## src/rtl/apb_regfile_pkg.sv

```systemverilog
// Shared types and constants for the APB register-file completer.
package apb_regfile_pkg;

   typedef enum logic {
      IDLE,
      ACCESS
   } state_t;

   localparam int unsigned APB_ADDR_W = 32;
   localparam int unsigned APB_DATA_W = 32;
   localparam int unsigned CTRL_IDX   = 0;

   localparam logic [APB_DATA_W-1:0] ID_VALUE_DEF = 32'hA9B0_0001;

endpackage

```

## src/rtl/apb_slv_wait_ctr.sv

```systemverilog
// Wait-state down-counter: loads on the setup edge, decrements during ACCESS, flags zero.
module apb_slv_wait_ctr #(
   parameter int unsigned Width   = 2,
   parameter int unsigned LoadVal = 2
) (
   input  logic clk,
   input  logic reset,
   input  logic load_i,
   input  logic dec_i,
   output logic zero_o
);

   logic [Width-1:0] cnt_q, cnt_d;

   always_comb begin
      cnt_d = cnt_q;
      if (load_i) begin
         cnt_d = Width'(LoadVal);
      end else if (dec_i && (cnt_q != '0)) begin
         cnt_d = cnt_q - 1'b1;
      end
   end

   always_ff @(posedge clk or posedge reset) begin
      if (reset) begin
         cnt_q <= '0;
      end else begin
         cnt_q <= cnt_d;
      end
   end

   assign zero_o = (cnt_q == '0);

endmodule

```

## src/rtl/apb_slave_regfile.sv

```systemverilog
// APB3 completer with CTRL/scratch/ID register bank. Optional wait states when
// APB_SLV_WAIT_EN is defined.
module apb_slave_regfile
   import apb_regfile_pkg::*;
#(
   parameter int unsigned              NUM_REGS    = 4,
   parameter logic [APB_ADDR_W-1:0]    BASE_ADDR   = '0,
   parameter logic [APB_DATA_W-1:0]    ID_VALUE    = ID_VALUE_DEF,
   parameter int unsigned              WAIT_CYCLES = 2
) (
   input  logic                  clk,
   input  logic                  reset,
   input  logic                  psel_i,
   input  logic                  penable_i,
   input  logic [APB_ADDR_W-1:0] paddr_i,
   input  logic                  pwrite_i,
   input  logic [APB_DATA_W-1:0] pwdata_i,
   output logic                  pready_o,
   output logic [APB_DATA_W-1:0] prdata_o,
   output logic                  pslverr_o,
   output logic [APB_DATA_W-1:0] ctrl_o
);

   localparam int unsigned IDX_W = $clog2(NUM_REGS);

   state_t                  state_q, state_d;
   logic                    write_q, write_d;
   logic                    err_q, err_d;
   logic [IDX_W-1:0]        idx_q, idx_d;
   logic [APB_DATA_W-1:0]   wdata_q, wdata_d;
   logic [APB_DATA_W-1:0]   prdata_q, prdata_d;
   logic [APB_DATA_W-1:0]   regs_q [NUM_REGS];

   logic [APB_ADDR_W-1:0]   offset;
   logic [IDX_W-1:0]        idx_s;
   logic                    err_s;
   logic [APB_DATA_W-1:0]   rd_val;
   logic                    setup;
   logic                    in_access;
   logic                    cnt_zero;
   logic                    reg_we;

   assign offset    = paddr_i - BASE_ADDR;
   assign idx_s     = offset[IDX_W+1:2];
   assign err_s     = (paddr_i[1:0] != 2'b00)
                    | (offset >= APB_ADDR_W'(NUM_REGS * 4))
                    | (pwrite_i & (idx_s == IDX_W'(NUM_REGS - 1)));
   assign rd_val    = (idx_s == IDX_W'(NUM_REGS - 1)) ? ID_VALUE : regs_q[idx_s];
   assign setup     = (state_q == IDLE) & psel_i & ~penable_i;
   assign in_access = (state_q == ACCESS);

`ifdef APB_SLV_WAIT_EN
   localparam int unsigned CNT_W = (WAIT_CYCLES > 0) ? $clog2(WAIT_CYCLES + 1) : 1;

   apb_slv_wait_ctr #(
      .Width   (CNT_W),
      .LoadVal (WAIT_CYCLES)
   ) u_wait_ctr (
      .clk    (clk),
      .reset  (reset),
      .load_i (setup),
      .dec_i  (in_access & psel_i & penable_i),
      .zero_o (cnt_zero)
   );
`else
   logic unused_wait_cycles;
   assign unused_wait_cycles = ^WAIT_CYCLES;
   assign cnt_zero = 1'b1;
`endif

   always_comb begin
      state_d  = state_q;
      write_d  = write_q;
      err_d    = err_q;
      idx_d    = idx_q;
      wdata_d  = wdata_q;
      prdata_d = prdata_q;
      reg_we   = 1'b0;
      unique case (state_q)
         IDLE: begin
            if (setup) begin
               state_d  = ACCESS;
               write_d  = pwrite_i;
               wdata_d  = pwdata_i;
               idx_d    = idx_s;
               err_d    = err_s;
               prdata_d = (!pwrite_i && !err_s) ? rd_val : '0;
            end
         end
         ACCESS: begin
            if (!psel_i) begin
               state_d = IDLE;
            end else if (penable_i && cnt_zero) begin
               reg_we  = write_q & ~err_q;
               state_d = IDLE;
            end
         end
         default: state_d = IDLE;
      endcase
   end

   always_ff @(posedge clk or posedge reset) begin
      if (reset) begin
         state_q  <= IDLE;
         write_q  <= 1'b0;
         err_q    <= 1'b0;
         idx_q    <= '0;
         wdata_q  <= '0;
         prdata_q <= '0;
      end else begin
         state_q  <= state_d;
         write_q  <= write_d;
         err_q    <= err_d;
         idx_q    <= idx_d;
         wdata_q  <= wdata_d;
         prdata_q <= prdata_d;
      end
   end

   // The last slot is the read-only ID and is never written; it stays at reset value.
   always_ff @(posedge clk or posedge reset) begin
      if (reset) begin
         for (int i = 0; i < NUM_REGS; i++) begin
            regs_q[i] <= '0;
         end
      end else if (reg_we) begin
         for (int i = 0; i < NUM_REGS - 1; i++) begin
            if (idx_q == IDX_W'(i)) begin
               regs_q[i] <= wdata_q;
            end
         end
      end
   end

   // Gated by psel_i so an aborted transfer never shows a completion.
   assign pready_o  = in_access & psel_i & cnt_zero;
   assign pslverr_o = pready_o & err_q;
   assign prdata_o  = prdata_q;
   assign ctrl_o    = regs_q[CTRL_IDX];

endmodule

```

## config.mk

```make
export PLATFORM = asap7
export DESIGN_NAME = apb_slave_regfile
export DESIGN_NICKNAME = d
export VERILOG_FILES = /design/src/rtl/apb_regfile_pkg.sv /design/src/rtl/apb_slv_wait_ctr.sv /design/src/rtl/apb_slave_regfile.sv
export SDC_FILE = /design/constraint.sdc
export NUM_CORES = 1
export LEC_CHECK = 0
export ABC_CLOCK_PERIOD_IN_PS = 1190
export BUFFER_PORTS_ARGS = -buffer_cell BUFx4_ASAP7_75t_R
export CORE_UTILIZATION = 40
export CORNER = WC
export CTS_CLUSTER_DIAMETER = 25
export DETAILED_ROUTE_END_ITERATION = 10
export HOLD_SLACK_MARGIN = 8.0
export SETUP_SLACK_MARGIN = 10.0
export SYNTH_ARGS = -nofsm -noshare
export SYNTH_HDL_FRONTEND = slang
export SYNTH_SLANG_ARGS = --single-unit
export TNS_END_PERCENT = 1
```

## constraint.sdc

```tcl
# times in ps, capacitances in fF
create_clock -name clk -period 1190 [get_ports clk]
set_clock_uncertainty 10 [all_clocks]
set_input_delay 178.5 -clock clk [delete_from_list [all_inputs] [get_ports clk]]
set_output_delay 178.5 -clock clk [all_outputs]
set_load 5 [all_outputs]
```

==> results of run 1 <==
## worst min-delay path by stage
stage,cells past startpoint,slack [ps],endpoint
finish,1,70,regs_q[71]
global route,1,73,regs_q[71]
CTS,1,71,regs_q[64]
detailed placement,1,72,regs_q[64]
global placement,1,71,regs_q[68]
floorplan,1,68,regs_q[64]
## layer usage
layer	share of wire, %	GRT usage, %
M5	2.8	2.13
M2	42	20.6
M3	48	16.4
M4	7.4	2.58
M6	0	0
M7	0	0
## critical path: cells and delay by family
family | cells | cell delay [ps]
AO/OA/AOI/OAI | 2 | 66
AND/OR/NAND/NOR | 2 | 153
buffers and inverters | 3 | 309
## state kept, by name, indices dropped and copies added (netlist names)
register   flops
ctrl_o        32
err_q          1
idx_q          2
in_access      1
prdata_o      32
regs_q        64
wdata_q       32
write_q        1
## logic make-up (layout without fill, tap and decap cells)
family	after synthesis	after routing	synth area share, %
AOI/OAI and AO/OA	228	228	22.6
and+or+nand+nor	216	216	16.3
DFF	165	165	53.1
buffers and inverters	156	254	7.95
other	1	165	0.0371
## stage by stage
stage / instance area (um^2) / setup WS (ps)
3_3_place_gp: 137 / 430
2_1_floorplan: 125 / 210
4_1_cts: 142 / 548
3_5_place_dp: 137 / 423
5_1_grt: 142 / 525
6_report: 142 / 547
## layout by cell type, fill, tap and decap left out, drive strengths merged
cell type / n
AND2: 117
AOI221: 7
OR5: 3
AOI21: 64
TIEHI: 165
OR3: 2
DFFASRHQN: 165
AO21: 35
NAND2: 73
AND3: 7
AND4: 4
OAI22: 24
OA211: 1
AND5: 4
AO22: 28
NOR2: 2
OR4: 4
INV: 88
BUF: 166
OA21: 69
## cell type report
cell class	instances	share of cell area, %
flip-flops and latches	165	44.0
multi-input cells	444	32.2
repair buffers	146	10.3
tie cells	165	5.07
clock buffers	20	2.68
well taps	126	2.58
inverters	76	2.38
clock inverters	12	0.830
## where the power goes
part | switching (mW) | total (mW) | leakage, nW | internal [mW]
registers | 0.00600 | 0.107 | 411 | 0.101
clock network | 0.0518 | 0.109 | 98.2 | 0.0566
logic | 0.0143 | 0.0284 | 1180 | 0.0129
==> reports/qor.yml, run 1 <==
yosys:
  synth_cell_type_count: 23
  synthTopCellsByArea: "DFFASRHQNx1, AND2x2, AOI21x1"
  yosys.area.top_type: "DFFASRHQNx1"
  yosysMostFrequentCell: "DFFASRHQNx1"
  synthArstFlopShare_pct: 100
  avgSynthCellArea_um2: 0.154
  synthCells: 766
  synth_area_um2: 118
  synth.cells.most_frequent: "DFFASRHQNx1, AND2x2, INVx1"
  seq_area_frac_synth_pct: 53.1
  synth_top_cell_area_share_pct: 53.1
  synth_ff_type: "DFFASRHQNx1"
  ys_seq_elements: 165
  yosys_warnings: 1
setup_path:
  crit_path_end_kind: "register"
  crit_start: "paddr_i[2]"
  required_ps: 1264
  r2r_slack_ps: 639
  r2r_end: "prdata_o[23]"
  worstSetupEndpoint: "prdata_o[26]"
  arrival_ps: 717
  start_kind: "input port"
  worstPathMaxFanout: 36
  reg2reg_depth: 4
  r2r-start: "in_access"
  crit_type: "input port to register"
  worstPathCellList: "BUFx4, INVx2, NAND2x1, BUFx2, OAI22x1, AND5x1, AO21x1"
  slowest_stage: "INVx2"
  crit_path_max_incr_delay_ps: 121
sta:
  final_max_slew_viol_count: 0
  finalSetupTns_ps: 0
  max_freq_mhz: 1550
  min_period_ps: 643
  worst_pin_slew_ps: 271
  final_hold_viol_count: 0
  rsz0062_at_grt: "false"
  period_share_pct: 54.1
  timing.max_slew.rel_slack_pct: 15.4
  finalSetupViolations: 0
  whs_ps: 70.4
clock_network:
  cts_buffer_depth: 2
  cts_buffers: 17
  cts_setup_buffers: 0
  cts_hold_buf: 0
  cts_resized: 0
  cts_tree: "built"
  h-tree-depth: 4
  cts-root-buf: "BUFx4"
  clk_pin_slew_ps: 24
  clock_latency_ps: 126
  clock-sinks: 165
routing:
  wl_per_cell_um: 2.16
  drc: 0
  drt-initial-drc-count: 202
  wl_m4_um: 184
  avgViaCountPerCell: 6.66
  wl_m3_mm: 1.20
  ant_nets: 0
  wl_m2_mm: 1.04
  vias: 7681
  drt_first_pass_iters: 4
  drt-total-wl_mm: 2.49
final_layout:
  drive_gt1_share_pct: 37.6
  nets: 1084
  fin_util_pct: 48.9
  fin_cells: 1154
  antenna_cells: 0
  syn_to_final_growth_pct: 20.9
  multi_input_area_um2: 45.8
  final.fill_count: 1591
  register_area_um2: 62.5
die:
  fp-row-count: 63
  core_area_um2: 291
  initial_core_util_pct: 40.4
  die_area_um2: 367
  die_y_um: 19.2
  num_io_pins: 135
  dieWidth_um: 19.2
power_and_ir_drop:
  p_leak_nw: 1690
  power_density_mw_per_mm2: 1720
  ir_worst_vdd_mv: 0.708
  p_total_mw: 0.244
place:
  port_buffers: 134
  gp_congestion: 0.533
  post-place-cells: 1122
  dp_hpwl_mm: 1.65
global_route:
  grt_overflow: 0
  grt_usage_pct: 8.48
  grt_pass1_vias: 7126
  grt_max_degree: 91
  grt_pass1_wl_mm: 3.89
worst_hold_path:
  hold_path_class: "register to register"
  min-delay-start: "regs_q[71]"
outcome:
  status: "complete, no violations"
job:
  cap_violations: 0
No activity file was read; power rests on OpenSTA's default activity.
==> run 2, diff against run 1 <==
--- a/config.mk
+++ b/config.mk
@@ -5,7 +5,7 @@
 export SDC_FILE = /design/constraint.sdc
 export NUM_CORES = 1
 export LEC_CHECK = 0
-export ABC_CLOCK_PERIOD_IN_PS = 1190
+export ABC_CLOCK_PERIOD_IN_PS = 520
 export BUFFER_PORTS_ARGS = -buffer_cell BUFx4_ASAP7_75t_R
 export CORE_UTILIZATION = 40
 export CORNER = WC
==> constraint.sdc (replaced) <==
# times in ps, capacitances in fF
create_clock -name clk -period 520 [get_ports clk]
set_clock_uncertainty 10 [all_clocks]
set_input_delay 78 -clock clk [delete_from_list [all_inputs] [get_ports clk]]
set_output_delay 78 -clock clk [all_outputs]
set_load 5 [all_outputs]
==> run 2 against run 1 <==
First-iteration DRC count is 33% lower. Core utilization is 2.1 points higher. Clock-buffer cell count did not move. Sequential power rose by 130%. Sequential share of layout area down 1.8 points. Register-to-register slack got worse by 550 ps. Power rose by 130%. Flip-flop and latch count stayed put.
==> reports/qor.yml, run 2 (same netlist as run 1, synthesis figures left out) <==
clock_network:
  cts-root-buf: "BUFx4"
  cts_tree: "built"
  clk_pin_slew_ps: 25  # about the same
  clock_latency_ps: 127  # about the same
  cts_buffers: 17  # unchanged
  h-tree-depth: 4  # unchanged
  clock-sinks: 165  # unchanged
  cts_buffer_depth: 2  # unchanged
global_route:
  grt_overflow: 0  # unchanged
  gr-max-usage-layer: "M2"
  grt_pass1_vias: 7467  # +4.8%
  grtUsagem3_pct: 16.9  # +0.50 points
  m2_usage_pct: 20.3  # -0.30 points
  use_m4_pct: 2.73  # +0.15 points
  grt_pass1_wl_mm: 3.94  # +1.3%
  grt_usage_pct: 8.56  # +0.078 points
  grt_max_degree: 69  # -24%
setup_path:
  r2r-start: "in_access"
  r2r_slack_ps: 84  # -554 ps
  required_ps: 432  # -832 ps
  worstPathMaxFanout: 6  # -83%
  r2r_end: "ctrl_o[15]"
  arrival_ps: 356  # -361 ps
  crit_type: "register to output port"
  reg2reg_depth: 5  # +1
  start_kind: "register"
  crit_path_end_kind: "output port"
routing:
  drc: 0  # unchanged
  drt_first_pass_iters: 3  # -1
  avgViaCountPerCell: 6.40  # -3.8%
  wl_per_cell_um: 2.04  # -5.6%
  vias: 7849  # +2.2%
  drt-total-wl_mm: 2.50  # +0.32%
  ant_nets: 0  # unchanged
  drt-initial-drc-count: 136  # -33%
die:
  fp-row-count: 63  # unchanged
  core_area_um2: 291  # unchanged
  num_io_pins: 135  # unchanged
  initial_core_util_pct: 40.4  # unchanged
  die_y_um: 19.2  # unchanged
  die_area_um2: 367  # unchanged
  dieWidth_um: 19.2  # unchanged
sta:
  timing.max_slew.rel_slack_pct: 45.2  # +30 points
  max_freq_mhz: 2250
  final_hold_viol_count: 0  # unchanged
  period_share_pct: 85.4
  min_period_ps: 444
  finalSetupViolations: 0  # unchanged
  rsz0062_at_grt: "false"
  final_max_slew_viol_count: 0  # unchanged
  finalSetupTns_ps: 0  # unchanged
  worst_pin_slew_ps: 176  # -95.4 ps
final_layout:
  fin_util_pct: 51.0  # +2.1 points
  antenna_cells: 0  # unchanged
  final.fill_count: 1581  # -0.63%
  fin_cells: 1226  # +6.2%
  top_register: "regs_q"
  syn_to_final_growth_pct: 26.1
  nets: 1156  # +6.6%
  drive_gt1_share_pct: 41.7  # +4.1 points
  largest_reg_flops: 64  # unchanged
  register_area_um2: 62.5  # unchanged
  multi_input_area_um2: 45.8  # unchanged
  final_cell_mix: "DFFASRHQNx1, TIEHIx1, BUFx4, AND2x2, BUFx2"
place:
  port_buffers: 134  # unchanged
  gp_congestion: 0.544  # +2.2%
  dp_hpwl_mm: 1.68  # +1.9%
  post-place-cells: 1133  # +0.98%
outcome:
  status: "complete, no violations"
worst_hold_path:
  hold_path_class: "input port to register"
  min_to: "wdata_q[1]"
  min-delay-start: "pwdata_i[1]"
  holdPathStages: 3  # +2
power_and_ir_drop:
  p_leak_nw: 1770  # +4.9%
  power_density_mw_per_mm2: 3790  # +120%
  ir_worst_vdd_mv: 1.69  # +140%
job:
  cap_violations: 0  # unchanged
run 2: cell count changes in the layout (fill, tap and decap cells not counted):
cell / before / now
BUFx2: 9 / 75
BUFx3: 1 / 4
BUFx5: 3 / 2
BUFx6f: 0 / 4
CKINVDCx5p33: 0 / 3
INVx3: 2 / 3
INVx4: 5 / 4
INVx6: 5 / 2
run 2: layer usage:
layer,vias up,wire (um)
M7,-,0
M6,0,0
M5,0,56
M4,73,192
M3,324,1220
M2,4482,1030
M1,2970,-
run 2: worst max-delay path by stage:
stage | to | start | cells after the start | slack (ps)
after floorplan | ctrl_o[0] | reset | 1 | 50
after global placement | prdata_o[7] | paddr_i[23] | 7 | 45
after detailed placement | prdata_o[7] | paddr_i[23] | 7 | 43
after CTS | pready_o | in_access | 3 | 72
after global routing | pready_o | in_access | 3 | 57
final | pready_o | in_access | 3 | 76
run 2: final cells by class:
type	instances	share of cell area (%)
Clock buffer	20	2.57
Sequential cell	165	42.1
Clock inverter	12	1.18
Timing Repair Buffer	218	13.6
Inverter	76	2.30
Tie cell	165	4.86
Tap cell	126	2.47
Multi-Input combinational cell	444	30.8
run 2: stage by stage:
stage / worst slack, ps / hold WS (ps) / area [um^2] / total power, mW
final: 76.0 / 14.3 / 148 / 0.563
after global placement: 45.2 / 70.7 / 138 / 0.314
after global routing: 56.6 / 7.96 / 148 / 0.581
after detailed placement: 42.7 / 71.8 / 138 / 0.314
after floorplan: 50.3 / 68.5 / 125 / 0.295
after CTS: 72.3 / 8.21 / 147 / 0.564
run 2: timing repair:
item,CTS,global route
hold buffers,38,23
hold endpoints to repair,88,24
setup buffers,0,0
resized for setup,0,0
run 2: worst max-delay path: stages (launching register included):
cell and delay, ps:
DFFASRHQNx1 106, INVx1 27, AND2x2 46, BUFx4 52
run 2: power breakdown:
part / internal (mW) / switching [mW] / total [mW]
combinational: 0.0344 / 0.0347 / 0.0704
clock: 0.129 / 0.119 / 0.248
sequential: 0.230 / 0.0135 / 0.244
==> run 3, diff against run 2 <==
--- a/config.mk
+++ b/config.mk
@@ -5,7 +5,7 @@
 export SDC_FILE = /design/constraint.sdc
 export NUM_CORES = 1
 export LEC_CHECK = 0
-export ABC_CLOCK_PERIOD_IN_PS = 520
+export ABC_CLOCK_PERIOD_IN_PS = 390
 export BUFFER_PORTS_ARGS = -buffer_cell BUFx4_ASAP7_75t_R
 export CORE_UTILIZATION = 40
 export CORNER = WC
==> constraint.sdc (replaced) <==
# times in ps, capacitances in fF
create_clock -name clk -period 390 [get_ports clk]
set_clock_uncertainty 10 [all_clocks]
set_input_delay 58.5 -clock clk [delete_from_list [all_inputs] [get_ports clk]]
set_output_delay 58.5 -clock clk [all_outputs]
set_load 5 [all_outputs]
==> run 3 against run 2 <==
The flow now finishes with violations (negative setup slack). Clock power rose by 37%. Sequential share of layout area decreased by 1.2 points. Register-to-register slack lost 91 ps. Core utilization rose by 1.5 points. Largest cell class unchanged. Power is 36% higher. Wire length shrank 0.48%. Design area grew 2.8%.
==> reports/qor.yml, run 3 (same netlist as run 1, synthesis figures left out) <==
outcome:
  status: "complete, but fails checks"
  violations: "negative setup slack"
routing:
  wl_m4_um: 222  # +16%
  wl_m3_mm: 1.19  # -2.3%
  wl_m2_mm: 1.02  # -1.5%
  wl_per_cell_um: 1.98  # -2.9%
  drc: 0  # unchanged
  drt-total-wl_mm: 2.49  # -0.48%
  avgViaCountPerCell: 6.42  # +0.35%
  ant_nets: 0  # unchanged
  vias: 8069  # +2.8%
  drt_first_pass_iters: 3  # unchanged
  drt-initial-drc-count: 183  # +35%
die:
  core_area_um2: 291  # unchanged
  initial_core_util_pct: 40.4  # unchanged
  die_area_um2: 367  # unchanged
  dieWidth_um: 19.2  # unchanged
  num_io_pins: 135  # unchanged
  die_y_um: 19.2  # unchanged
  fp-row-count: 63  # unchanged
setup_path:
  worstPathCellList: "BUFx3, INVx2, AND3x4, BUFx6f"
  slowest_stage: "DFFASRHQNx1"
  start_kind: "register"
  arrival_ps: 339  # -17 ps
  reg2reg_depth: 6  # +1
  r2r_end: "regs_q[63]"
  required_ps: 322  # -110 ps
  cpLargestDelayFamily: "flip-flops"
  worstPathMaxFanout: 2  # -4
  critPathBufInv: 3  # +1
  crit_path_end_kind: "output port"
  r2r_slack_ps: -6  # -91 ps
  r2r-start: "err_q"
  crit_path_max_incr_delay_ps: 94  # -12 ps
  crit_type: "register to output port"
clock_network:
  clock-sinks: 165  # unchanged
  cts-root-buf: "BUFx4"
  cts_buffers: 17  # unchanged
  cts_buffer_depth: 2  # unchanged
  h-tree-depth: 4  # unchanged
  clk_pin_slew_ps: 24  # about the same
  cts_tree: "built"
  clock_latency_ps: 127  # about the same
power_and_ir_drop:
  power_frac_comb_pct: 13.0  # +0.5 points
  power.switching_mw: 0.216  # +29%
  power_frac_seq_pct: 42.5  # -0.9 points
  power_density_mw_per_mm2: 5020  # +32%
  swShare_pct: 28.2  # -1.6 points
  p_leak_nw: 1910  # +7.8%
  clockPowerShare_pct: 44.5  # +0.4 points
  p_int_mw: 0.548  # +39%
  ir_worst_vdd_mv: 2.22  # +31%
final_layout:
  drive_gt1_share_pct: 44.1  # +2.3 points
  nets: 1186  # +2.6%
  final_cell_mix: "DFFASRHQNx1, TIEHIx1, AND2x2, BUFx4, BUFx2"
  fin_cells: 1256  # +2.4%
  register_area_um2: 62.5  # unchanged
  fin_util_pct: 52.4  # +1.5 points
  antenna_cells: 0  # unchanged
  final.fill_count: 1540  # -2.6%
  fin_area_um2: 153  # +2.8%
  largest_reg_flops: 64  # unchanged
  multi_input_area_um2: 46.2  # +0.80%
  syn_to_final_growth_pct: 29.7
  top_register: "regs_q"
sta:
  rsz0062_at_grt: "true"
  whs_ps: 14.1  # -0.182 ps
  min_period_ps: 408
  finalSetupViolations: 11  # +11
  setup_slack_ps: -17.7  # -93.7 ps
  final_hold_viol_count: 0  # unchanged
  timing.max_slew.rel_slack_pct: 62.6  # +17 points
  period_share_pct: 105
  max_freq_mhz: 2450
  finalSetupTns_ps: -52.4  # -52.4 ps
  final_max_slew_viol_count: 0  # unchanged
  worst_pin_slew_ps: 120  # -55.7 ps
place:
  post-place-cells: 1149  # +1.4%
  port_buffers: 134  # unchanged
  gp_congestion: 0.550  # +1.1%
  dp_hpwl_mm: 1.75  # +3.9%
  place_area_um2: 141  # +1.6%
job:
  cap_violations: 0  # unchanged
worst_hold_path:
  hold_path_class: "input port to async pin"
global_route:
  grt_max_degree: 56  # -19%
  grt_usage_pct: 8.54  # -0.023 points
  grt_overflow: 0  # unchanged
  grt_pass1_vias: 7462  # -0.067%
  grt_pass1_wl_mm: 3.95  # +0.25%
[run 3: cell types whose count changed in the layout (fill, tap and decap cells not counted), moves of 3 or more]
cell          previous run  this run
BUFx4                  135       113
BUFx4f                   0        21
BUFx6f                   4        16
BUFx3                    4        13
BUFx10                  17        22
INVx1                   74        69
INVx2                    1         6
BUFx2                   75        79
CKINVDCx5p33             3         0
[run 3: worst max path at each step]
| stage | start | end | cells after the start |
|---|---|---|---|
| after floorplan | in_access | ctrl_o[29] | 6 |
| after global placement | paddr_i[23] | prdata_o[30] | 7 |
| after detailed placement | paddr_i[23] | prdata_o[30] | 7 |
| after CTS | err_q | pslverr_o | 4 |
| after global routing | err_q | pslverr_o | 4 |
| final | err_q | pslverr_o | 4 |
[run 3: layout make-up]
type                            instances  share of cell area, %
Sequential cell                       165                   41.0
Multi-Input combinational cell        444                   30.2
Timing Repair Buffer                  248                   16.0
Tie cell                              165                   4.73
Clock buffer                           23                   2.88
Tap cell                              126                   2.41
Inverter                               76                   2.30
Clock inverter                          9                  0.516
[run 3: per-layer routing]
metal / vias up / share of wire (%) / global-route usage, %
M7: - / 0 / 0
M6: 0 / 0 / 0
M5: 0 / 2.3 / 1.94
M4: 69 / 8.9 / 2.84
M3: 414 / 48 / 16.8
M2: 4556 / 41 / 20.4
M1: 3030 / - / -
[run 3: worst min-delay path, cell delays in order]
cell and delay [ps]:
BUFx2 23, BUFx4 37, BUFx2 36, INVx8 41
[run 3: through the flow]
stage	total power, mW	setup WS (ps)
finish	0.766	-17.7
global route	0.790	-33.3
CTS	0.770	-24.1
detailed placement	0.420	-49.4
global placement	0.420	-47.7
floorplan	0.393	-35.2
[run 3: power groups by stage]
| stage | clock, mW | combinational, mW | sequential, mW |
|---|---|---|---|
| floorplan | 0 | 0.0631 | 0.330 |
| global placement | 0 | 0.0876 | 0.333 |
| detailed placement | 0 | 0.0880 | 0.332 |
| CTS | 0.346 | 0.0985 | 0.326 |
| global route | 0.358 | 0.105 | 0.327 |
| finish | 0.341 | 0.0993 | 0.325 |
[run 3: repair_timing]
action | in CTS | in global routing
resized for setup | 18 | 34
pin swaps | 14 | 1
setup buffers | 4 | 0
setup endpoints to repair | 48 | 176
hold buffers | 71 | 0
hold endpoints to repair | 83 | 0
